The PDK used here is IHP SG13G2 with a modified .lib file: the timing, capacitance and power values were changed, while the .lef, .gds and wire RC files are unchanged. All results below are for the modified .lib, and differ from what the original PDK gives.

===== src/rtl/cpu_pkg.sv =====
// Shared CPU constants: ALU function codes, execute-unit FSM states and
// signed-overflow helpers used by the ALU datapath.
package cpu_pkg;

    localparam logic [5:0] FUNCT_ADD = 6'b001001;
    localparam logic [5:0] FUNCT_SUB = 6'b001010;
    localparam logic [5:0] FUNCT_OR  = 6'b010010;
    localparam logic [5:0] FUNCT_SRL = 6'b100010;

    typedef enum logic [1:0] {
        IDLE  = 2'd0,
        SHIFT = 2'd1,
        DONE  = 2'd2
    } alu_state_e;

    // Addition overflows when both operands share a sign the sum does not.
    function automatic logic add_overflow(input logic a_msb, input logic b_msb,
                                          input logic r_msb);
        return (a_msb == b_msb) && (r_msb != a_msb);
    endfunction

    // Subtraction overflows when operand signs differ and the difference
    // takes the sign of the subtrahend instead of the minuend.
    function automatic logic sub_overflow(input logic a_msb, input logic b_msb,
                                          input logic r_msb);
        return (a_msb != b_msb) && (r_msb != a_msb);
    endfunction

endpackage


===== src/rtl/alu_srl_iter.sv =====
// Iterative logical right shifter: one bit position per clock. A load
// captures the operand and shift count; done is high during the cycle that
// performs the final shift, with shift_out carrying the finished value.
module alu_srl_iter
    import cpu_pkg::*;
#(
    parameter int DATA_W  = 32,
    parameter int SHAMT_W = 5
) (
    input  logic               clk,
    input  logic               rst_n,
    input  logic               load,
    input  logic [DATA_W-1:0]  load_data,
    input  logic [SHAMT_W-1:0] load_shamt,
    output logic               done,
    output logic [DATA_W-1:0]  shift_out
);

    logic [DATA_W-1:0]  shift_r;
    logic [SHAMT_W-1:0] cnt_r;

    // Load operand/count on request, otherwise shift once per cycle until the count runs out.
    always_ff @(posedge clk or negedge rst_n) begin
        if (!rst_n) begin
            shift_r <= {DATA_W{1'b0}};
            cnt_r   <= {SHAMT_W{1'b0}};
        end else if (load) begin
            shift_r <= load_data;
            cnt_r   <= load_shamt;
        end else if (cnt_r != {SHAMT_W{1'b0}}) begin
            shift_r <= {1'b0, shift_r[DATA_W-1:1]};
            cnt_r   <= cnt_r - SHAMT_W'(1);
        end else begin
            shift_r <= shift_r;
            cnt_r   <= cnt_r;
        end
    end

    // The cycle with one shift left is the last one; expose its outcome directly.
    always_comb begin
        done      = (cnt_r == SHAMT_W'(1));
        shift_out = {1'b0, shift_r[DATA_W-1:1]};
    end

endmodule


===== src/rtl/alu_exec_unit.sv =====
// Execute-stage ALU. ADD/SUB/OR complete in one cycle; SRL runs through the
// iterative shifter and stalls the upstream handshake while it works.
// Results and flags are registered and held until the downstream accepts.
module alu_exec_unit
    import cpu_pkg::*;
#(
    parameter int DATA_W  = 32,
    parameter int SHAMT_W = 5
) (
    input  logic               clk,
    input  logic               rst_n,
    input  logic               in_valid,
    output logic               in_ready,
    input  logic [5:0]         funct,
    input  logic [DATA_W-1:0]  src1,
    input  logic [DATA_W-1:0]  src2,
    input  logic [SHAMT_W-1:0] shamt,
    output logic               out_valid,
    input  logic               out_ready,
    output logic [DATA_W-1:0]  result,
    output logic               zero,
    output logic               overflow
);

    alu_state_e        state_r;
    logic              out_valid_r;
    logic [DATA_W-1:0] result_r;
    logic              zero_r;
    logic              overflow_r;

    logic              accept_s;
    logic              srl_load_s;
    logic [DATA_W-1:0] alu_res_s;
    logic              alu_ovf_s;
    logic [DATA_W-1:0] sum_s;
    logic [DATA_W-1:0] diff_s;
    logic              srl_done_s;
    logic [DATA_W-1:0] srl_out_s;

    // Upstream may issue when idle, or when the held result leaves this cycle.
    always_comb begin
        case (state_r)
            IDLE:    in_ready = 1'b1;
            DONE:    in_ready = out_ready;
            SHIFT:   in_ready = 1'b0;
            default: in_ready = 1'b0;
        endcase
    end

    // Decode accept and whether it starts a multi-cycle shift.
    always_comb begin
        accept_s   = in_valid & in_ready;
        srl_load_s = accept_s & (funct == FUNCT_SRL) & (shamt != {SHAMT_W{1'b0}});
    end

    // Single-cycle datapath; a zero-distance SRL simply passes src2 through.
    always_comb begin
        sum_s     = src1 + src2;
        diff_s    = src1 - src2;
        alu_res_s = {DATA_W{1'b0}};
        alu_ovf_s = 1'b0;
        case (funct)
            FUNCT_ADD: begin
                alu_res_s = sum_s;
                alu_ovf_s = add_overflow(src1[DATA_W-1], src2[DATA_W-1], sum_s[DATA_W-1]);
            end
            FUNCT_SUB: begin
                alu_res_s = diff_s;
                alu_ovf_s = sub_overflow(src1[DATA_W-1], src2[DATA_W-1], diff_s[DATA_W-1]);
            end
            FUNCT_OR: begin
                alu_res_s = src1 | src2;
                alu_ovf_s = 1'b0;
            end
            FUNCT_SRL: begin
                alu_res_s = src2;
                alu_ovf_s = 1'b0;
            end
            default: begin
                alu_res_s = {DATA_W{1'b0}};
                alu_ovf_s = 1'b0;
            end
        endcase
    end

    alu_srl_iter #(
        .DATA_W  (DATA_W),
        .SHAMT_W (SHAMT_W)
    ) u_srl (
        .clk        (clk),
        .rst_n      (rst_n),
        .load       (srl_load_s),
        .load_data  (src2),
        .load_shamt (shamt),
        .done       (srl_done_s),
        .shift_out  (srl_out_s)
    );

    // Control FSM and result registers; DONE holds everything until out_ready.
    always_ff @(posedge clk or negedge rst_n) begin
        if (!rst_n) begin
            state_r     <= IDLE;
            out_valid_r <= 1'b0;
            result_r    <= {DATA_W{1'b0}};
            zero_r      <= 1'b0;
            overflow_r  <= 1'b0;
        end else begin
            case (state_r)
                IDLE, DONE: begin
                    if (accept_s) begin
                        if (srl_load_s) begin
                            state_r     <= SHIFT;
                            out_valid_r <= 1'b0;
                        end else begin
                            state_r     <= DONE;
                            out_valid_r <= 1'b1;
                            result_r    <= alu_res_s;
                            zero_r      <= (alu_res_s == {DATA_W{1'b0}});
                            overflow_r  <= alu_ovf_s;
                        end
                    end else if ((state_r == DONE) && out_ready) begin
                        state_r     <= IDLE;
                        out_valid_r <= 1'b0;
                    end else begin
                        state_r     <= state_r;
                        out_valid_r <= out_valid_r;
                    end
                end
                SHIFT: begin
                    if (srl_done_s) begin
                        state_r     <= DONE;
                        out_valid_r <= 1'b1;
                        result_r    <= srl_out_s;
                        zero_r      <= (srl_out_s == {DATA_W{1'b0}});
                        overflow_r  <= 1'b0;
                    end else begin
                        state_r     <= SHIFT;
                        out_valid_r <= 1'b0;
                    end
                end
                default: begin
                    state_r     <= IDLE;
                    out_valid_r <= 1'b0;
                end
            endcase
        end
    end

    assign out_valid = out_valid_r;
    assign result    = result_r;
    assign zero      = zero_r;
    assign overflow  = overflow_r;

endmodule


===== config.mk =====
export PLATFORM = ihp-sg13g2
export DESIGN_NAME = alu_exec_unit
export DESIGN_NICKNAME = d
export VERILOG_FILES = /design/src/rtl/cpu_pkg.sv /design/src/rtl/alu_srl_iter.sv /design/src/rtl/alu_exec_unit.sv
export SDC_FILE = /design/constraint.sdc
export NUM_CORES = 1
export LEC_CHECK = 0
export BUFFER_PORTS_ARGS = -buffer_cell sg13g2_buf_4
export CORE_MARGIN = 22
export CORE_UTILIZATION = 61
export CTS_CLUSTER_DIAMETER = 40
export DETAILED_ROUTE_END_ITERATION = 6
export GPL_TIMING_DRIVEN = 0
export LIB_FILES = /design/modified/sg13g2_stdcell_typ_1p20V_25C.lib
export PLACE_DENSITY = 0.84
export SYNTH_ARGS = -nofsm -noshare
export SYNTH_HDL_FRONTEND = slang
export SYNTH_SLANG_ARGS = --single-unit

===== constraint.sdc =====
create_clock -name clk -period 3.3 [get_ports clk]
set_input_delay 0.165 -clock clk [delete_from_list [all_inputs] [get_ports clk]]
set_output_delay 0.165 -clock clk [all_outputs]
set_load 0.02 [all_outputs]

===== ihp-sg13g2_excerpts/config.mk =====
# Excerpt of ihp-sg13g2/config.mk
# The design's config.mk overrides what is set with ?=.
export DONT_USE_CELLS += \
sg13g2_lgcp_1 \
sg13g2_sighold \
sg13g2_slgcp_1 \
sg13g2_dfrbp_2
export CORE_MARGIN ?= 17.5
export PLACE_DENSITY ?= 0.65
export MIN_ROUTING_LAYER    ?= Metal2
export MAX_ROUTING_LAYER    ?= Metal5

===== ihp-sg13g2_excerpts/tech.lef =====
# Excerpt of ihp-sg13g2/lef/sg13g2_tech.lef
LAYER Metal2
  TYPE ROUTING ;
  DIRECTION VERTICAL ;
  PITCH 0.48 ;
  WIDTH 0.20 ;
END Metal2
LAYER Metal3
  TYPE ROUTING ;
  DIRECTION HORIZONTAL ;
  PITCH 0.42 ;
  WIDTH 0.20 ;
END Metal3
LAYER Metal4
  TYPE ROUTING ;
  DIRECTION VERTICAL ;
  PITCH 0.48 ;
  WIDTH 0.20 ;
END Metal4
LAYER Metal5
  TYPE ROUTING ;
  DIRECTION HORIZONTAL ;
  PITCH 0.42 ;
  WIDTH 0.20 ;
END Metal5
# Excerpt of ihp-sg13g2/lef/sg13g2_stdcell.lef
SITE CoreSite
  CLASS CORE ;
  SIZE 0.48 BY 3.78 ;
END CoreSite

===== ihp-sg13g2_excerpts/setRC.tcl =====
# Excerpt of ihp-sg13g2/setRC.tcl
# kohm/um and pF/um, for estimates until the routed wires are extracted.
set_layer_rc -layer Metal2 -resistance 2.53519E-03 -capacitance 1.69121E-04
set_layer_rc -layer Metal3 -resistance 1.54329E-03 -capacitance 1.82832E-04
set_layer_rc -layer Metal4 -resistance 6.31424E-04 -capacitance 1.66454E-04
set_layer_rc -layer Metal5 -resistance 6.84051E-04 -capacitance 8.57431E-05
set_wire_rc -signal -resistance 2.07259E-03 -capacitance 1.73072E-04
set_wire_rc -clock -resistance 2.48603E-03 -capacitance 1.44812E-04

===== ihp-sg13g2_excerpts/modified/cells.lib =====
/* modified .lib (not the original values) */
/* An excerpt, not the whole library; the values are the modified ones that the flow read. Cells:
   for some kinds of gate, the type with the most instances after synthesis of the first run. Some
   cells of the worst setup path after layout of the first run are included. Some of that path's
   arcs have their delay table, with only the index points near the path's slews and loads. Where
   several tables fit an arc's edges, the slowest sets its delay; tables that set no delay on this
   path are left out. The other tables are samples, cut to their first index points. Other cells,
   attributes and tables are omitted. */
/* /design/modified/sg13g2_stdcell_typ_1p20V_25C.lib (modified) */
library (sg13g2_stdcell_typ_1p20V_25C) {
  delay_model : table_lookup;
  capacitive_load_unit (1,pf);
  leakage_power_unit : "1pW";
  time_unit : "1ns";
  voltage_unit : "1V";
  nom_voltage : 1.2;
  power_lut_template (POWER_7x7ds1) {
    variable_1 : input_transition_time;
    variable_2 : total_output_net_capacitance;
  }
  lu_table_template (TIMING_DELAY_7x7ds1) {
    variable_1 : input_net_transition;
    variable_2 : total_output_net_capacitance;
  }
  power_lut_template (passive_POWER_7x1ds1) {
    variable_1 : input_transition_time;
  }
  cell (sg13g2_a21oi_1) {
    area : 9.072;
    cell_leakage_power : 56.0937;
    pin (Y) {
      direction : "output";
      function : "!((A1*A2)+B1)";
      max_capacitance : 0.3;
      internal_power () {
        related_pin : "B1";
        rise_power (POWER_7x7ds1) {
          index_1 ("0.0186, 0.0966, 0.174");
          index_2 ("0.001, 0.0234, 0.039");
          values ( \
            "0.00134492, 0.00161325, 0.0015885", \
            "0.00130927, 0.00146401, 0.00149281", \
            "0.00140162, 0.0014181, 0.00145378" \
          );
        }
      }
    }
    pin (A1) {
      direction : "input";
      capacitance : 0.002381;
      rise_capacitance : 0.00235888;
      fall_capacitance : 0.00240312;
    }
    pin (A2) {
      direction : "input";
      capacitance : 0.0024091;
      rise_capacitance : 0.0024457;
      fall_capacitance : 0.0023725;
    }
    pin (B1) {
      direction : "input";
      capacitance : 0.00227385;
      rise_capacitance : 0.00232955;
      fall_capacitance : 0.00221815;
    }
  }
  cell (sg13g2_a221oi_1) {
    area : 14.5152;
    pin (Y) {
      direction : "output";
      function : "!((A1*A2)+(B1*B2)+C1)";
      max_capacitance : 0.3;
      timing () {
        related_pin : "B1";
        timing_sense : negative_unate;
        timing_type : combinational;
        when : "(A1 * !A2 * B2 * !C1)";
        cell_fall (TIMING_DELAY_7x7ds1) {
          index_1 ("0.0186, 0.0966, 0.174, 0.3294");
          index_2 ("0.001, 0.0234, 0.039");
          values ( \
            "0.0498116, 0.153192, 0.223425", \
            "0.0841864, 0.199325, 0.270041", \
            "0.106068, 0.24004, 0.314415", \
            "0.136545, 0.304901, 0.391005" \
          );
        }
      }
    }
    pin (A1) {
      direction : "input";
      capacitance : 0.00234357;
      rise_capacitance : 0.00232359;
      fall_capacitance : 0.00236356;
    }
    pin (A2) {
      direction : "input";
      capacitance : 0.00237195;
      rise_capacitance : 0.0024101;
      fall_capacitance : 0.00233381;
    }
    pin (B1) {
      direction : "input";
      capacitance : 0.00231038;
      rise_capacitance : 0.00230381;
      fall_capacitance : 0.00231695;
    }
    pin (B2) {
      direction : "input";
      capacitance : 0.00238627;
      rise_capacitance : 0.00243735;
      fall_capacitance : 0.00233519;
    }
    pin (C1) {
      direction : "input";
      capacitance : 0.00225616;
      rise_capacitance : 0.00231736;
      fall_capacitance : 0.00219496;
    }
  }
  cell (sg13g2_and2_1) {
    area : 9.072;
    cell_leakage_power : 50.9157;
    pin (X) {
      direction : "output";
      function : "(A*B)";
      max_capacitance : 0.3;
    }
    pin (A) {
      direction : "input";
      capacitance : 0.00200862;
      rise_capacitance : 0.00201005;
      fall_capacitance : 0.00200718;
    }
    pin (B) {
      direction : "input";
      capacitance : 0.00200353;
      rise_capacitance : 0.00204571;
      fall_capacitance : 0.00196136;
    }
  }
  cell (sg13g2_and3_1) {
    area : 12.7008;
    pin (X) {
      direction : "output";
      function : "(A*B*C)";
      max_capacitance : 0.3;
      timing () {
        related_pin : "B";
        timing_sense : positive_unate;
        timing_type : combinational;
        cell_fall (TIMING_DELAY_7x7ds1) {
          index_1 ("0.0186, 0.0966, 0.174");
          index_2 ("0.001, 0.0234");
          values ( \
            "0.0453038, 0.085077", \
            "0.0707236, 0.11122", \
            "0.0874665, 0.12914" \
          );
        }
      }
    }
    pin (A) {
      direction : "input";
      capacitance : 0.00200322;
      rise_capacitance : 0.00199759;
      fall_capacitance : 0.00200884;
    }
    pin (B) {
      direction : "input";
      capacitance : 0.00198638;
      rise_capacitance : 0.00201966;
      fall_capacitance : 0.00195311;
    }
    pin (C) {
      direction : "input";
      capacitance : 0.00199276;
      rise_capacitance : 0.00203552;
      fall_capacitance : 0.00195;
    }
  }
  cell (sg13g2_buf_1) {
    area : 7.2576;
    cell_leakage_power : 49.6426;
    pin (X) {
      direction : "output";
      function : "A";
      max_capacitance : 0.3;
      timing () {
        related_pin : "A";
        timing_sense : positive_unate;
        timing_type : combinational;
        cell_rise (TIMING_DELAY_7x7ds1) {
          index_1 ("0.0186, 0.0966");
          index_2 ("0.0234, 0.039");
          values ( \
            "0.0830268, 0.114402", \
            "0.107444, 0.13887" \
          );
        }
      }
    }
    pin (A) {
      direction : "input";
      capacitance : 0.00226339;
      rise_capacitance : 0.00229273;
      fall_capacitance : 0.00223405;
    }
  }
  cell (sg13g2_dfrbpq_1) {
    area : 48.9888;
    cell_leakage_power : 250.153;
    pin (Q) {
      direction : "output";
      function : "IQ";
      max_capacitance : 0.3;
      timing () {
        related_pin : "CLK";
        timing_sense : non_unate;
        timing_type : rising_edge;
        cell_rise (TIMING_DELAY_7x7ds1) {
          index_1 ("0.0186, 0.0966");
          index_2 ("0.001, 0.0234, 0.039");
          values ( \
            "0.104729, 0.148443, 0.177464", \
            "0.129902, 0.174, 0.2031" \
          );
        }
      }
    }
    pin (CLK) {
      direction : "input";
      capacitance : 0.00293586;
      rise_capacitance : 0.00314751;
      fall_capacitance : 0.00268893;
      internal_power () {
        rise_power (passive_POWER_7x1ds1) {
          index_1 ("0.0186, 0.0966, 0.174");
          values ( \
            "0.00850604, 0.00820859, 0.00822891" \
          );
        }
      }
    }
    pin (D) {
      direction : "input";
      capacitance : 0.0015048;
      rise_capacitance : 0.0014941;
      fall_capacitance : 0.0015155;
    }
    pin (RESET_B) {
      direction : "input";
      capacitance : 0.00539186;
      rise_capacitance : 0.00540239;
      fall_capacitance : 0.00538308;
    }
    ff (IQ,IQN) {
      clear : "RESET_B'";
      clocked_on : "CLK";
      next_state : "D";
    }
  }
  cell (sg13g2_inv_1) {
    area : 5.4432;
    cell_leakage_power : 30.8716;
    pin (Y) {
      direction : "output";
      function : "!(A)";
      max_capacitance : 0.3;
      timing () {
        related_pin : "A";
        timing_sense : negative_unate;
        timing_type : combinational;
        cell_fall (TIMING_DELAY_7x7ds1) {
          index_1 ("0.0966, 0.174");
          index_2 ("0.0234, 0.039");
          values ( \
            "0.0860305, 0.113502", \
            "0.110883, 0.143206" \
          );
        }
      }
    }
    pin (A) {
      direction : "input";
      capacitance : 0.00235131;
      rise_capacitance : 0.00239374;
      fall_capacitance : 0.00230888;
    }
  }
  cell (sg13g2_mux2_1) {
    area : 18.144;
    cell_leakage_power : 201.998;
    pin (X) {
      direction : "output";
      function : "(!S*A0)+(S*A1)";
      max_capacitance : 0.3;
      timing () {
        related_pin : "A0";
        timing_sense : positive_unate;
        timing_type : combinational;
        cell_rise (TIMING_DELAY_7x7ds1) {
          index_1 ("0.0186, 0.0966");
          index_2 ("0.001, 0.0234");
          values ( \
            "0.0536561, 0.101618", \
            "0.0777754, 0.125964" \
          );
        }
      }
    }
    pin (A0) {
      direction : "input";
      capacitance : 0.002002;
      rise_capacitance : 0.00203257;
      fall_capacitance : 0.00197142;
    }
    pin (A1) {
      direction : "input";
      capacitance : 0.00207692;
      rise_capacitance : 0.00210737;
      fall_capacitance : 0.00204647;
    }
    pin (S) {
      direction : "input";
      capacitance : 0.00363622;
      rise_capacitance : 0.00366954;
      fall_capacitance : 0.0036029;
    }
  }
  cell (sg13g2_nand2_1) {
    area : 7.2576;
    cell_leakage_power : 47.1224;
    pin (Y) {
      direction : "output";
      function : "!(A*B)";
      max_capacitance : 0.3;
      timing () {
        related_pin : "B";
        timing_sense : negative_unate;
        timing_type : combinational;
        cell_rise (TIMING_DELAY_7x7ds1) {
          index_1 ("0.0186, 0.0966, 0.174");
          index_2 ("0.001, 0.0234");
          values ( \
            "0.0256847, 0.0875299", \
            "0.0506695, 0.129469", \
            "0.0639598, 0.163057" \
          );
        }
      }
    }
    pin (A) {
      direction : "input";
      capacitance : 0.00291479;
      rise_capacitance : 0.00295692;
      fall_capacitance : 0.00287266;
    }
    pin (B) {
      direction : "input";
      capacitance : 0.0030079;
      rise_capacitance : 0.00312699;
      fall_capacitance : 0.0028888;
    }
  }
  cell (sg13g2_nor2_1) {
    area : 7.2576;
    cell_leakage_power : 62.1926;
    pin (Y) {
      direction : "output";
      function : "!(A+B)";
      max_capacitance : 0.3;
    }
    pin (A) {
      direction : "input";
      capacitance : 0.00252376;
      rise_capacitance : 0.00250011;
      fall_capacitance : 0.00254742;
    }
    pin (B) {
      direction : "input";
      capacitance : 0.00242282;
      rise_capacitance : 0.002484;
      fall_capacitance : 0.00236163;
    }
  }
  cell (sg13g2_nor4_2) {
    area : 21.7728;
    pin (Y) {
      direction : "output";
      function : "!(A+B+C+D)";
      max_capacitance : 0.6;
      timing () {
        related_pin : "D";
        timing_sense : negative_unate;
        timing_type : combinational;
        cell_rise (TIMING_DELAY_7x7ds1) {
          index_1 ("0.0186, 0.0966");
          index_2 ("0.001, 0.0468, 0.078");
          values ( \
            "0.0610206, 0.333116, 0.514132", \
            "0.0848065, 0.35822, 0.539937" \
          );
        }
      }
    }
    pin (A) {
      direction : "input";
      capacitance : 0.00477987;
      rise_capacitance : 0.00472465;
      fall_capacitance : 0.00483508;
    }
    pin (B) {
      direction : "input";
      capacitance : 0.00474524;
      rise_capacitance : 0.00473084;
      fall_capacitance : 0.00475963;
    }
    pin (C) {
      direction : "input";
      capacitance : 0.00470781;
      rise_capacitance : 0.00473112;
      fall_capacitance : 0.0046845;
    }
    pin (D) {
      direction : "input";
      capacitance : 0.0045932;
      rise_capacitance : 0.0047465;
      fall_capacitance : 0.00443989;
    }
  }
  cell (sg13g2_o21ai_1) {
    area : 9.072;
    cell_leakage_power : 46.8568;
    pin (Y) {
      direction : "output";
      function : "!((A1+A2)*B1)";
      max_capacitance : 0.3;
      timing () {
        related_pin : "A1";
        timing_sense : negative_unate;
        timing_type : combinational;
        cell_rise (TIMING_DELAY_7x7ds1) {
          index_1 ("0.0186, 0.0966, 0.174");
          index_2 ("0.001, 0.0234");
          values ( \
            "0.0862255, 0.288479", \
            "0.122999, 0.330281", \
            "0.14691, 0.366057" \
          );
        }
      }
      internal_power () {
        related_pin : "B1";
        rise_power (POWER_7x7ds1) {
          index_1 ("0.0186, 0.0966");
          index_2 ("0.001, 0.0234, 0.039");
          values ( \
            "0.00186423, 0.00242956, 0.00242117", \
            "0.00169541, 0.00216974, 0.00221264" \
          );
        }
      }
    }
    pin (A1) {
      direction : "input";
      capacitance : 0.00320297;
      rise_capacitance : 0.00329097;
      fall_capacitance : 0.00311497;
    }
    pin (A2) {
      direction : "input";
      capacitance : 0.00317357;
      rise_capacitance : 0.00335116;
      fall_capacitance : 0.00299598;
    }
    pin (B1) {
      direction : "input";
      capacitance : 0.00304915;
      rise_capacitance : 0.00313464;
      fall_capacitance : 0.00296366;
    }
  }
  cell (sg13g2_or2_1) {
    area : 9.072;
    cell_leakage_power : 76.9797;
    pin (X) {
      direction : "output";
      function : "(A+B)";
      max_capacitance : 0.3;
    }
    pin (A) {
      direction : "input";
      capacitance : 0.00202437;
      rise_capacitance : 0.00201663;
      fall_capacitance : 0.00203212;
    }
    pin (B) {
      direction : "input";
      capacitance : 0.00188364;
      rise_capacitance : 0.00192615;
      fall_capacitance : 0.00184112;
    }
  }
  cell (sg13g2_or4_1) {
    area : 14.5152;
    pin (X) {
      direction : "output";
      function : "(A+B+C+D)";
      max_capacitance : 0.3;
      timing () {
        related_pin : "B";
        timing_sense : positive_unate;
        timing_type : combinational;
        cell_rise (TIMING_DELAY_7x7ds1) {
          index_1 ("0.174, 0.3294");
          index_2 ("0.001, 0.0234");
          values ( \
            "0.167846, 0.253715", \
            "0.218556, 0.307641" \
          );
        }
      }
    }
    pin (A) {
      direction : "input";
      capacitance : 0.00212204;
      rise_capacitance : 0.00213284;
      fall_capacitance : 0.00211124;
    }
    pin (B) {
      direction : "input";
      capacitance : 0.00204766;
      rise_capacitance : 0.00207645;
      fall_capacitance : 0.00201889;
    }
    pin (C) {
      direction : "input";
      capacitance : 0.0020208;
      rise_capacitance : 0.0020626;
      fall_capacitance : 0.001979;
    }
    pin (D) {
      direction : "input";
      capacitance : 0.00195348;
      rise_capacitance : 0.00203899;
      fall_capacitance : 0.00186797;
    }
  }
  cell (sg13g2_xnor2_1) {
    area : 14.5152;
    cell_leakage_power : 120.756;
    pin (Y) {
      direction : "output";
      function : "!(A^B)";
      max_capacitance : 0.3;
      timing () {
        related_pin : "A";
        timing_sense : positive_unate;
        timing_type : combinational;
        when : "B";
        cell_fall (TIMING_DELAY_7x7ds1) {
          index_1 ("0.0186, 0.0966");
          index_2 ("0.001, 0.0234, 0.039");
          values ( \
            "0.0533948, 0.125962, 0.17417", \
            "0.0800505, 0.15277, 0.20109" \
          );
        }
      }
    }
    pin (A) {
      direction : "input";
      capacitance : 0.00528448;
      rise_capacitance : 0.00531568;
      fall_capacitance : 0.00525328;
    }
    pin (B) {
      direction : "input";
      capacitance : 0.00478301;
      rise_capacitance : 0.00480303;
      fall_capacitance : 0.00476299;
    }
  }
}

# results with the modified .lib
The excerpt's cells in the synthesized netlist of the first run

Instances and area:

| library cell     | number | total area (µm²) |
|---|---|---|
| o21ai_1          | 129    | 1170.3 |
| a21oi_1          | 124    | 1124.9 |
| nor2_1           | 120    | 870.9 |
| nand2_1          | 110    | 798.3 |
| dfrbpq_1         | 72     | 3527.2 |
| buf_1            | 64     | 464.5 |
| inv_1            | 44     | 239.5 |
| xnor2_1          | 41     | 595.1 |
| a221oi_1         | 39     | 566.1 |
| mux2_1           | 33     | 598.8 |
| and2_1           | 18     | 163.3 |
| or2_1            | 9      | 81.6 |
| or4_1            | 7      | 101.6 |
| nor4_2           | 6      | 130.6 |
| and3_1           | 5      | 63.5 |
| other types (24) | 327    | 3872.9 |
| all cells        | 1148   | 14369.2 |

Slew, load and delay along the final worst setup path of the first run

Loads are pin plus wire capacitance. Wire resistance can move a delay away from a plain table lookup.

Path kind: input-to-reg
Arrival at the input port: 0.1650 ns

Arcs:

| library cell | arc     | edges        | wire delay to the input (ns) | input slew (ns) | load (pF) | arc delay (ns) |
|---|---|---|---|---|---|---|
| buf_4        | A to X  | rise to rise | 0.0001                       | 0.0001          | 0.0068    | 0.0473 |
| buf_2        | A to X  | rise to rise | 0.0001                       | 0.0170          | 0.0146    | 0.0547 |
| buf_1        | A to X  | rise to rise | 0.0001                       | 0.0288          | 0.0364    | 0.1121 |
| inv_1        | A to Y  | rise to fall | 0.0002                       | 0.1106          | 0.0250    | 0.0934 |
| a221oi_1     | B2 to Y | fall to rise | 0.0001                       | 0.0695          | 0.0128    | 0.2524 |
| nand2_1      | B to Y  | rise to fall | 0.0002                       | 0.2391          | 0.0052    | 0.1038 |
| nor4_2       | D to Y  | fall to rise | 0.0000                       | 0.0649          | 0.0142    | 0.1536 |
| a221oi_1     | B1 to Y | rise to fall | 0.0003                       | 0.1718          | 0.0058    | 0.1341 |
| or4_1        | C to X  | fall to fall | 0.0001                       | 0.1053          | 0.0165    | 0.3130 |
| a221oi_1     | B2 to Y | fall to rise | 0.0004                       | 0.1066          | 0.0148    | 0.2874 |
| or4_1        | B to X  | rise to rise | 0.0003                       | 0.2668          | 0.0134    | 0.2465 |
| a22oi_1      | A2 to Y | rise to fall | 0.0002                       | 0.0843          | 0.0102    | 0.1256 |
| or3_1        | B to X  | fall to fall | 0.0001                       | 0.0934          | 0.0092    | 0.2246 |
| and3_1       | B to X  | fall to fall | 0.0001                       | 0.0634          | 0.0091    | 0.0744 |
| xnor2_1      | A to Y  | fall to fall | 0.0001                       | 0.0282          | 0.0042    | 0.0671 |
| nand2_1      | B to Y  | fall to rise | 0.0000                       | 0.0344          | 0.0059    | 0.0451 |
| nand4_1      | D to Y  | rise to fall | 0.0001                       | 0.0378          | 0.0122    | 0.1732 |
| or4_1        | A to X  | fall to fall | 0.0001                       | 0.1663          | 0.0098    | 0.3248 |
| nor4_2       | D to Y  | fall to rise | 0.0002                       | 0.0773          | 0.0033    | 0.0925 |
| a21o_1       | A2 to X | rise to rise | 0.0000                       | 0.1022          | 0.0024    | 0.1354 |

Arrival time: 3.2288 ns
Data required time: 3.4206 ns
Slack: 0.1919 ns

# results with the modified .lib
==> key figures, run 1 <==
Timing
  • Hold Fails Final Rpt: 0
  • Period utilization: 0.942
  • Setup TNS: 0 ns
  • RSZ-0062 raised after global routing: no
  • Count of final max-slew check failures: 0
  • Max-fanout violation count: 1
  • Max Fclk: 0.322 GHz
  • Clock period minus worst slack: 3.11 ns
  • Max-Slew Margin vs Limit: 0.873
  • Tightest Pin Transition: 0.318 ns
  • Final Skew: 0.00722 ns
  • Setup Viol. Count Final: 0

Synthesis
  • Complex-gate fraction of the synthesized area: 0.234
  • Largest family of logic cells by synthesized area: simple AND/OR/NAND/NOR gates
  • Mapped Area: 0.0144 mm²
  • Post-synth top cells: 129 x o21ai_1, 124 x a21oi_1, 120 x nor2_1, 110 x nand2_1, 72 x dfrbpq_1
  • Mapped Nets: 1227
  • Syn_area_per_cell: 12.5 µm²
  • Synth cell types: 39
  • Post-Synthesis Cells: 1148
  • Multiplexer area fraction after synthesis: 0.0417
  • Synth top area share: 0.245
  • Top FF cell, synth: dfrbpq_1
  • YS warnings: 1
  • Xor/xnor share of the synthesized area: 0.0636
  • Fraction of the mapped netlist area in simple logic gates: 0.302
  • Sequential element share of the synthesized area: 0.245
  • Yosys top cell by area: dfrbpq_1
  • Most numerous cell in the Yosys netlist: o21ai_1
  • Yosys reg bits: 72
  • Largest cells by area after synthesis: dfrbpq_1 25%, o21ai_1 8.1%, a21oi_1 7.8%

Clock network
  • CTS tree: done
  • Inserted Clock Buffers: 17
  • Worst-Skew Late Latency: 0.20 ns
  • Root Buffer Master: buf_8
  • Post-CTS sizing: 0
  • H-tree depth: 4
  • CTS clk-pin slew, worst paths: 0.02 ns
  • Hold-fix buffers, CTS: 0
  • CTS sink count: 72
  • Clk buf depth: 2
  • Postcts setup bufs: 0

Power
  • Int Pwr: 2340 µW
  • Switching power: 918 µW
  • Flop pwr share: 0.364
  • Clock power share: 0.348
  • Switching portion of total power: 0.282
  • Pwr per Cell Area: 194 mW/mm²
  • Worst VDD drop: 0.00567 V
  • Lkg Pwr: 0.228 µW
  • Comb pwr share: 0.288

Floorplan
  • Die width: 197 µm
  • Initial Utilization: 0.621
  • Io pins: 115
  • Row count: 40
  • Die Height: 197 µm
  • Core area: 0.0232 mm²
  • Die footprint: 0.0390 mm²
  • N_taps: 0

Route
  • Vias: 9040
  • Routed Antenna Nets: 0
  • Metal3 wire len: 17400 µm
  • Total Wirelength: 38200 µm
  • First-pass DRT Iterations: 7
  • Drt initial violations: 687
  • Post-route DRC: 0
  • Metal2 WL: 18200 µm
  • Routed wire length on Metal4: 2540 µm
  • Wire per inst: 28.7 µm
  • Via density: 6.81

Layout
  • FF/Latch Area: 0.00353 mm²
  • Share of cells above drive strength 1: 0.120
  • Layout Nets: 1401
  • Layout Utilization: 0.726
  • Filler cell count: 1132
  • Antenna diodes: 0
  • Final Non-Filler Cells: 1328
  • Area growth, synth to finish: 17.0%
  • Multi-input logic area: 0.00922 mm²

Min path
  • Hold Crit Start: src2[8]
  • Hold Crit Class: input port to register

Setup path
  • Worst setup startpoint: src1[9]
  • Kind of cell adding the most delay to the critical path: simple AND/OR/NAND/NOR gates
  • WP data arrival: 3.23 ns
  • WP data required: 3.42 ns
  • Slowest CP cell: or4_1
  • Crit path max fanout: 8
  • Slowest stage delay, CP: 0.32 ns
  • Reg-to-reg critical path startpoint: state_r[1]$_DFFE_PN0P_
  • WP buf/inv: 4
  • Critical path endpoint category: register
  • Type of origin of the critical path: input port
  • Setup CP Type: input port to register
  • Crit-path cells: buf_4 -> buf_2 -> buf_1 -> inv_1 -> a221oi_1 -> nand2_1 -> nor4_2 -> a221oi_1 -> or4_1 -> a221oi_1 -> or4_1 -> a22oi_1 -> or3_1 -> and3_1 -> xnor2_1 -> nand2_1 -> nand4_1 -> or4_1 -> nor4_2 -> a21o_1

Global routing
  • GRT Total Usage: 0.129
  • Initial antenna violation count: 0
  • Largest net degree at the start of global routing: 17
  • Number of global-route vias before repair: 8600
  • First-pass GRT wire length: 58500 µm
  • Metal2 Resource Use GR: 0.317
  • Global route overflow: 0
  • Grt Metal4 use: 0.00367
  • GRT Max-Usage Layer: Metal2
  • Routing usage on Metal3: 0.207

Placement
  • Dpl cells: 1301
  • Port bufs: 68
  • Final GP Congestion: 0.565
  • DP HPWL: 30800 µm

Run status
  • Status: complete, but fails checks
  • Failing checks: max-fanout violations

Job
  • Max-cap violations: 0
-- path summary, 6_finish.rpt --
kind | to | slack (ns) | cells after the start
max in group asynchronous | result[14]$_DFFE_PN0P_ | 2.53 | 5
hold reg to reg | result[23]$_DFFE_PN0P_ | 0.21 | 1
setup / recovery | zero$_DFFE_PN0P_ | 0.19 | 20
hold / removal | u_srl.shift_r[8]$_DFFE_PN0P_ | 0.11 | 3
min in group asynchronous | u_srl.shift_r[25]$_DFFE_PN0P_ | 0.32 | 3
setup reg to reg | zero$_DFFE_PN0P_ | 0.69 | 20
-- worst reg2reg max path: cells and delay by family (launching register included) --
family | cells | stage delay [ns]
buffers and inverters | 5 | 0.34
AO/OA/AOI/OAI | 3 | 0.42
flip-flops | 1 | 0.14
AND/OR/NAND/NOR | 12 | 1.62
-- sequential cells by signal, summed over array words and instances, names as in the netlist --
name / flops
u_srl.shift_r: 31
result: 32
state_r: 2
zero: 1
overflow: 1
u_srl.cnt_r: 5
-- cell type report --
class                   instances  share of cell area
multi-input cells             920               0.548
clock buffers                  25              0.0489
flip-flops and latches         72               0.210
repair buffers                155              0.0967
plain buffers                 107              0.0802
inverters                      49              0.0164
-- power groups by stage --
stage / Combinational [µW] / Sequential (µW) / Clock, µW
floorplan: 607 / 1160 / 0
global placement: 834 / 1180 / 0
detailed placement: 899 / 1180 / 0
CTS: 915 / 1180 / 1130
global route: 1020 / 1190 / 1170
finish: 938 / 1180 / 1130
-- layer usage --
layer,vias to the layer above,share of wire
Metal3,421,0.46
Metal5,-,0.0023
Metal1,4428,-
Metal2,4181,0.48
Metal4,10,0.067
-- layout by cell type, fill, tap and decap left out, types with 7 or more instances in the layout --
cell type,instances
nor3_1,30
nor2b_1,43
dfrbpq_1,72
a221oi_1,39
buf_16,18
mux2_1,33
buf_1,150
a21oi_1,124
a22oi_1,23
nand3_1,29
buf_4,77
a21o_1,18
xnor2_1,41
inv_1,44
nand2_1,110
or4_1,7
nor2_1,120
buf_2,15
and2_1,18
or2_1,9
nand4_1,18
nand2b_1,45
o21ai_1,129
buf_8,27
nor4_1,26
xor2_1,22
-- cell families (layout without fill, tap and decap cells) --
family,count (synthesis),in the layout
buffers and inverters,156,336
multiplexers,33,33
AND/OR/NAND/NOR,489,489
AO/OA/AOI/OAI,335,335
XOR/XNOR,63,63
flip-flops,72,72
-- through the flow --
| stage | power [µW] | hold slack [ns] | worst slack (ns) | cell area, µm² |
|---|---|---|---|---|
| floorplan | 1770 | 0.217 | 0.665 | 14400 |
| global route | 3380 | 0.0953 | 0.00940 | 16800 |
| finish | 3260 | 0.110 | 0.192 | 16800 |
| detailed placement | 2080 | 0.208 | 0.0216 | 16000 |
| CTS | 3230 | 0.0940 | 0.232 | 16800 |
| global placement | 2010 | 0.205 | 0.0592 | 15400 |
No activity file was read; power rests on OpenSTA's default activity.
==> inputs of run 2 (changes only) <==
- CORE_UTILIZATION: 61 -> 60
- PLACE_DENSITY: 0.84 -> 0.83
# results with the modified .lib
==> key figures, run 2 (synthesis results as in run 1) <==
Run status
  • Status: complete, but fails checks (unchanged)
  • Failing checks: max-fanout violations (unchanged)

Setup path
  • Crit path max fanout: 8 (unchanged)
  • Worst setup startpoint: src1[9] (unchanged)
  • WP data arrival: 3.24 ns (was 3.23 ns)
  • Reg-to-reg critical path startpoint: state_r[1]$_DFFE_PN0P_ (unchanged)
  • WP data required: 3.42 ns (about the same)
  • Setup CP Type: input port to register (unchanged)
  • Type of origin of the critical path: input port (unchanged)
  • Critical path endpoint category: register (unchanged)

Clock network
  • CTS sink count: 72 (unchanged)
  • Worst-Skew Late Latency: 0.20 ns (about the same)
  • Inserted Clock Buffers: 17 (unchanged)
  • Root Buffer Master: buf_8 (unchanged)
  • H-tree depth: 4 (unchanged)
  • Clk buf depth: 2 (unchanged)
  • CTS clk-pin slew, worst paths: 0.02 ns (about the same)
  • CTS tree: done (unchanged)

Floorplan
  • Initial Utilization: 0.615 (was 0.621)
  • Core area: 0.0234 mm² (was 0.0232 mm²)
  • Die Height: 199 µm (was 197 µm)
  • Row count: 40 (unchanged)
  • Die footprint: 0.0395 mm² (was 0.0390 mm²)
  • N_taps: 0 (unchanged)
  • Io pins: 115 (unchanged)
  • Die width: 199 µm (was 197 µm)

Power
  • Pwr per Cell Area: 194 mW/mm² (about the same)
  • Lkg Pwr: 0.232 µW (was 0.228 µW)
  • Worst VDD drop: 0.00814 V (was 0.00567 V)

Placement
  • DP HPWL: 31000 µm (was 30800 µm)
  • Place WS: 0.0170 ns (was 0.0216 ns)
  • Placed Area: 0.0160 mm² (about the same)
  • Port bufs: 68 (unchanged)
  • Final GP Congestion: 0.526 (was 0.565)

Timing
  • Period utilization: 0.946 (was 0.942)
  • Clock period minus worst slack: 3.12 ns (was 3.11 ns)
  • Tightest Pin Transition: 0.315 ns (was 0.318 ns)
  • Count of final max-slew check failures: 0 (unchanged)
  • Max-fanout violation count: 1 (unchanged)
  • Max-Slew Margin vs Limit: 0.874 (was 0.873)
  • Fin worst setup slack: 0.177 ns (was 0.192 ns)
  • Max Fclk: 0.320 GHz (was 0.322 GHz)
  • Setup TNS: 0 ns (unchanged)
  • Setup Viol. Count Final: 0 (unchanged)
  • Hold Fails Final Rpt: 0 (unchanged)
  • Final Skew: 0.00675 ns (was 0.00722 ns)

Layout
  • Filler cell count: 1153 (was 1132)
  • FF/Latch Area: 0.00353 mm² (unchanged)
  • Share of cells above drive strength 1: 0.121 (was 0.120)
  • Commonest non-fill, non-tap cell in the layout: buf_1 (unchanged)
  • Max reg flops: 32 (unchanged)
  • Final Cell Area: 0.0169 mm² (was 0.0168 mm²)
  • Area growth, synth to finish: 17.4% (was 17.0%)
  • Multi-input logic area: 0.00922 mm² (about the same)
  • Commonest cells after routing, fill and taps aside: 156 x buf_1, 129 x o21ai_1, 123 x a21oi_1 (was 150 x buf_1, 129 x o21ai_1, 124 x a21oi_1)
  • Layout Nets: 1407 (was 1401)
  • Antenna diodes: 0 (unchanged)

Route
  • Post-route DRC: 0 (unchanged)
  • Via density: 6.94 (was 6.81)
  • Drt initial violations: 899 (was 687)
  • Wire per inst: 29.3 µm (was 28.7 µm)
  • Routed Antenna Nets: 0 (unchanged)
  • First-pass DRT Iterations: 5 (was 7)
  • Vias: 9252 (was 9040)
  • Total Wirelength: 39100 µm (was 38200 µm)

Global routing
  • Global route overflow: 0 (unchanged)
  • Largest net degree at the start of global routing: 17 (unchanged)
  • First-pass GRT wire length: 59900 µm (was 58500 µm)
  • Number of global-route vias before repair: 8702 (was 8600)
  • GRT Total Usage: 0.131 (was 0.129)
  • Initial antenna violation count: 0 (unchanged)

Job
  • Max-cap violations: 0 (unchanged)

Min path
  • Hold Crit Start: shamt[2] (was src2[8])
  • Hold Crit Class: input port to register (unchanged)
[run 2: layout make-up]
type,count,share of cell area
multi-input combinational,920,0.547
sequential,72,0.209
timing repair buffer,161,0.0990
buffer,107,0.0799
clock buffer,25,0.0487
inverter,49,0.0164
[run 2: final timing paths]
path / end / slack (ns) / cells after the start
setup / recovery: zero$_DFFE_PN0P_ / 0.18 / 22
hold / removal: u_srl.cnt_r[2]$_DFFE_PN0P_ / 0.11 / 2
setup reg to reg: zero$_DFFE_PN0P_ / 0.71 / 20
hold reg to reg: result[23]$_DFFE_PN0P_ / 0.21 / 1
max in group asynchronous: u_srl.shift_r[20]$_DFFE_PN0P_ / 2.66 / 4
min in group asynchronous: u_srl.shift_r[25]$_DFFE_PN0P_ / 0.22 / 2
[run 2: worst max-delay path: stages]
cell and delay, ns:
buf_4 0.05, buf_2 0.05, buf_1 0.11, o21ai_1 0.12, a221oi_1 0.22, buf_1 0.08
buf_1 0.04, buf_1 0.05, nand4_1 0.09, or4_1 0.27, a21o_1 0.20, a221oi_1 0.24
or4_1 0.23, a22oi_1 0.12, or3_1 0.22, and3_1 0.07, xnor2_1 0.07, nand2_1 0.04
nand4_1 0.19, or4_1 0.35, nor4_2 0.11, a21o_1 0.16
[run 2: metal layers]
metal	wire length, µm	vias up	GRT usage
Metal2	18100	4253	0.322
Metal1	-	4433	-
Metal5	56	-	0
Metal3	17500	553	0.206
Metal4	3390	13	0.0110
[run 2: per-stage QoR]
step / hold slack, ns / util / total power (µW) / std cells
detailed placement: 0.206 / 0.683 / 2080 / 1300
floorplan: 0.217 / - / 1770 / 1148
global route: 0.0920 / 0.722 / 3400 / 1334
finish: 0.106 / 0.722 / 3270 / 1334
CTS: 0.0982 / 0.718 / 3240 / 1325
global placement: 0.205 / 0.657 / 2010 / 1216
[run 2: repair_timing]
item | CTS | global route
endpoints found under the setup margin | 0 | 3
hold endpoints to repair | 0 | 0
gates resized for setup | 0 | 1
hold buffers | 0 | 0
setup buffers | 0 | 9
[run 2: power breakdown]
group,internal (µW),switching [µW]
logic,429,516
registers,1090,97.9
clock network,819,318
total,2340,932
==> inputs of run 3 (changes only) <==
- ABC_AREA: default -> 1
- PLACE_DENSITY: 0.83 -> default
- PLACE_DENSITY_LB_ADDON: default -> 0.08
# results with the modified .lib
==> key figures, run 3 <==
Setup path
  • Slowest CP cell: nand4_1 (was or4_1)
  • WP data arrival: 2.82 ns (was 3.24 ns)
  • Reg-to-reg critical path startpoint: state_r[1]$_DFFE_PN0P_ (unchanged)
  • Crit path max fanout: 8 (unchanged)
  • WP data required: 3.42 ns (about the same)
  • Critical path endpoint category: register (unchanged)
  • CP dominant cell by count: nor2_1 (was buf_1)
  • Setup CP Type: input port to register (unchanged)
  • Type of origin of the critical path: input port (unchanged)
  • Worst setup startpoint: funct[1] (was src1[9])
  • Slowest stage delay, CP: 0.18 ns (was 0.35 ns)

Layout
  • Commonest non-fill, non-tap cell in the layout: nor2_1 (was buf_1)
  • Area growth, synth to finish: 23.1% (was 17.4%)
  • Filler cell count: 983 (was 1153)
  • Antenna diodes: 0 (unchanged)
  • Layout Utilization: 0.759 (was 0.722)
  • Layout Nets: 1384 (was 1407)
  • Commonest cells after routing, fill and taps aside: 174 x nor2_1, 154 x nand2_1, 130 x inv_1 (was 156 x buf_1, 129 x o21ai_1, 123 x a21oi_1)
  • Share of cells above drive strength 1: 0.186 (was 0.121)
  • Max reg flops: 32 (unchanged)

Timing
  • Tightest Pin Transition: 0.218 ns (was 0.315 ns)
  • Max-Slew Margin vs Limit: 0.913 (was 0.874)
  • Hold Fails Final Rpt: 0 (unchanged)
  • Final Skew: 0.00824 ns (was 0.00675 ns)
  • RSZ-0062 raised after global routing: no
  • Setup Viol. Count Final: 0 (unchanged)
  • Clock period minus worst slack: 2.70 ns (was 3.12 ns)
  • Max Fclk: 0.370 GHz (was 0.320 GHz)
  • Setup TNS: 0 ns (unchanged)
  • Period utilization: 0.818 (was 0.946)
  • Fin Hold WS: 0.112 ns (was 0.106 ns)
  • Max-fanout violation count: 1 (unchanged)
  • Count of final max-slew check failures: 0 (unchanged)

Job
  • Max-cap violations: 0 (unchanged)

Placement
  • DP HPWL: 25800 µm (was 31000 µm)
  • Final GP Congestion: 0.519 (was 0.526)
  • Port bufs: 114 (was 68)

Synthesis
  • Largest cells by area after synthesis: dfrbpq_1 29%, nor2_1 10%, nand2_1 9.0% (was dfrbpq_1 25%, o21ai_1 8.1%, a21oi_1 7.8%)
  • Mapped Area: 0.0124 mm² (was 0.0144 mm²)
  • Top FF cell, synth: dfrbpq_1 (unchanged)
  • Yosys reg bits: 72 (unchanged)
  • Post-synth top cells: 174 x nor2_1, 154 x nand2_1, 130 x inv_1, 120 x a21oi_1, 110 x o21ai_1 (was 129 x o21ai_1, 124 x a21oi_1, 120 x nor2_1, 110 x nand2_1, 72 x dfrbpq_1)
  • Mapped Nets: 1198 (was 1227)
  • Synth top area share: 0.285 (was 0.245)
  • Sequential element share of the synthesized area: 0.285 (was 0.245)
  • Most numerous cell in the Yosys netlist: nor2_1 (was o21ai_1)
  • Synth cell types: 31 (was 39)
  • YS warnings: 1 (unchanged)
  • Syn_area_per_cell: 11.1 µm² (was 12.5 µm²)
  • Yosys top cell by area: dfrbpq_1 (unchanged)
  • Post-Synthesis Cells: 1119 (was 1148)

Run status
  • Failing checks: max-fanout violations (unchanged)
  • Status: complete, but fails checks (unchanged)

Global routing
  • Initial antenna violation count: 0 (unchanged)
  • Global route overflow: 0 (unchanged)
  • Largest net degree at the start of global routing: 17 (unchanged)
  • First-pass GRT wire length: 49100 µm (was 59900 µm)
  • Number of global-route vias before repair: 7633 (was 8702)
  • GRT Total Usage: 0.119 (was 0.131)

Route
  • Total Wirelength: 31600 µm (was 39100 µm)
  • Via density: 6.05 (was 6.94)
  • Routed Antenna Nets: 0 (unchanged)
  • Wire per inst: 24.1 µm (was 29.3 µm)
  • First-pass DRT Iterations: 5 (unchanged)
  • Drt initial violations: 444 (was 899)
  • Vias: 7936 (was 9252)
  • Post-route DRC: 0 (unchanged)

Floorplan
  • Row count: 37 (was 40)
  • Die Height: 188 µm (was 199 µm)
  • Die footprint: 0.0352 mm² (was 0.0395 mm²)
  • Die width: 188 µm (was 199 µm)
  • Core area: 0.0201 mm² (was 0.0234 mm²)
  • Initial Utilization: 0.616 (was 0.615)
  • Io pins: 115 (unchanged)
  • N_taps: 0 (unchanged)

Clock network
  • CTS clk-pin slew, worst paths: 0.02 ns (about the same)
  • CTS tree: done (unchanged)
  • CTS sink count: 72 (unchanged)
  • Clk buf depth: 2 (unchanged)
  • Worst-Skew Late Latency: 0.20 ns (about the same)
  • Post-CTS sizing: 0 (unchanged)
  • Root Buffer Master: buf_8 (unchanged)
  • Inserted Clock Buffers: 17 (unchanged)
  • Hold-fix buffers, CTS: 0 (unchanged)
  • H-tree depth: 4 (unchanged)
  • Postcts setup bufs: 0 (unchanged)

Power
  • Switching portion of total power: 0.276 (was 0.285)
  • Switching power: 839 µW (was 932 µW)
  • Comb pwr share: 0.253 (was 0.289)
  • Int Pwr: 2200 µW (was 2340 µW)
  • Flop pwr share: 0.376 (was 0.364)
  • Clock power share: 0.371 (was 0.347)
  • Lkg Pwr: 0.182 µW (was 0.232 µW)
  • Pwr per Cell Area: 200 mW/mm² (was 194 mW/mm²)
  • Worst VDD drop: 0.00451 V (was 0.00814 V)

Min path
  • Hold Crit Class: input port to register (unchanged)
  • Hold Crit Start: shamt[2] (unchanged)
run 3: cell types whose count changed in the layout (fill, tap and decap cells not counted), moves of 38 or more:
| cell | delta |
|---|---|
| nor2_1 | +54 |
| nand2_2 | +74 |
| inv_1 | +86 |
| buf_1 | -64 |
| a221oi_1 | -38 |
| nand2_1 | +44 |
run 3: worst paths after layout:
check,to,slack (ns),cells past startpoint
worst max register to register,zero$_DFFE_PN0P_,0.74,28
min in group asynchronous,u_srl.shift_r[24]$_DFFE_PN0P_,0.31,3
worst min register to register,result[31]$_DFFE_PN0P_,0.22,2
worst max-delay path,zero$_DFFE_PN0P_,0.60,33
max in group asynchronous,u_srl.cnt_r[4]$_DFFE_PN0P_,2.68,4
worst min-delay path,u_srl.cnt_r[2]$_DFFE_PN0P_,0.11,3
run 3: final cells by class:
type	instances	area [µm²]	share of cell area
clock buffer	25	822	0.0539
inverter	140	784	0.0514
multi-input combinational	862	7640	0.501
sequential	72	3530	0.232
timing repair buffer	167	2040	0.134
buffer	45	425	0.0279
run 3: through the flow:
stage               instance area, µm²  setup WS (ns)  cells  total power, µW
floorplan                        12400          0.929   1119             1590
global placement                 14000          0.483   1233             1840
detailed placement               14400          0.427   1286             1890
CTS                              15200          0.621   1311             3030
global route                     15200          0.260   1311             3160
finish                           15200          0.599   1311             3040
run 3: layer usage:
metal / share of wire / wire [µm] / vias up / GRT usage
Metal5: 0.00038 / 12 / - / 0
Metal3: 0.44 / 13800 / 317 / 0.183
Metal4: 0.062 / 1940 / 4 / 0.00693
Metal2: 0.50 / 15800 / 3565 / 0.298
Metal1: - / - / 4050 / -
run 3: power by group through the flow:
stage                     Clock [µW]  Combinational [µW]  Sequential [µW]
after global placement             0                 706             1140
after CTS                       1130                 761             1140
final                           1130                 771             1140
after detailed placement           0                 743             1140
after floorplan                    0                 452             1140
after global routing            1160                 848             1150
run 3: worst max-delay path: cells and delay by family:
| kind | cells | cell delay, ns |
|---|---|---|
| buffers and inverters | 6 | 0.42 |
| and+or+nand+nor | 27 | 2.25 |
run 3: logic make-up (layout without fill, tap and decap cells):
logic type,count (synthesis),count (layout),share of synthesized area
AO/OA/AOI/OAI,243,243,0.181
XOR/XNOR,23,23,0.0270
buffers and inverters,185,377,0.0977
flip-flops,72,72,0.285
multiplexers,1,1,0.00147
AND/OR/NAND/NOR,595,595,0.408
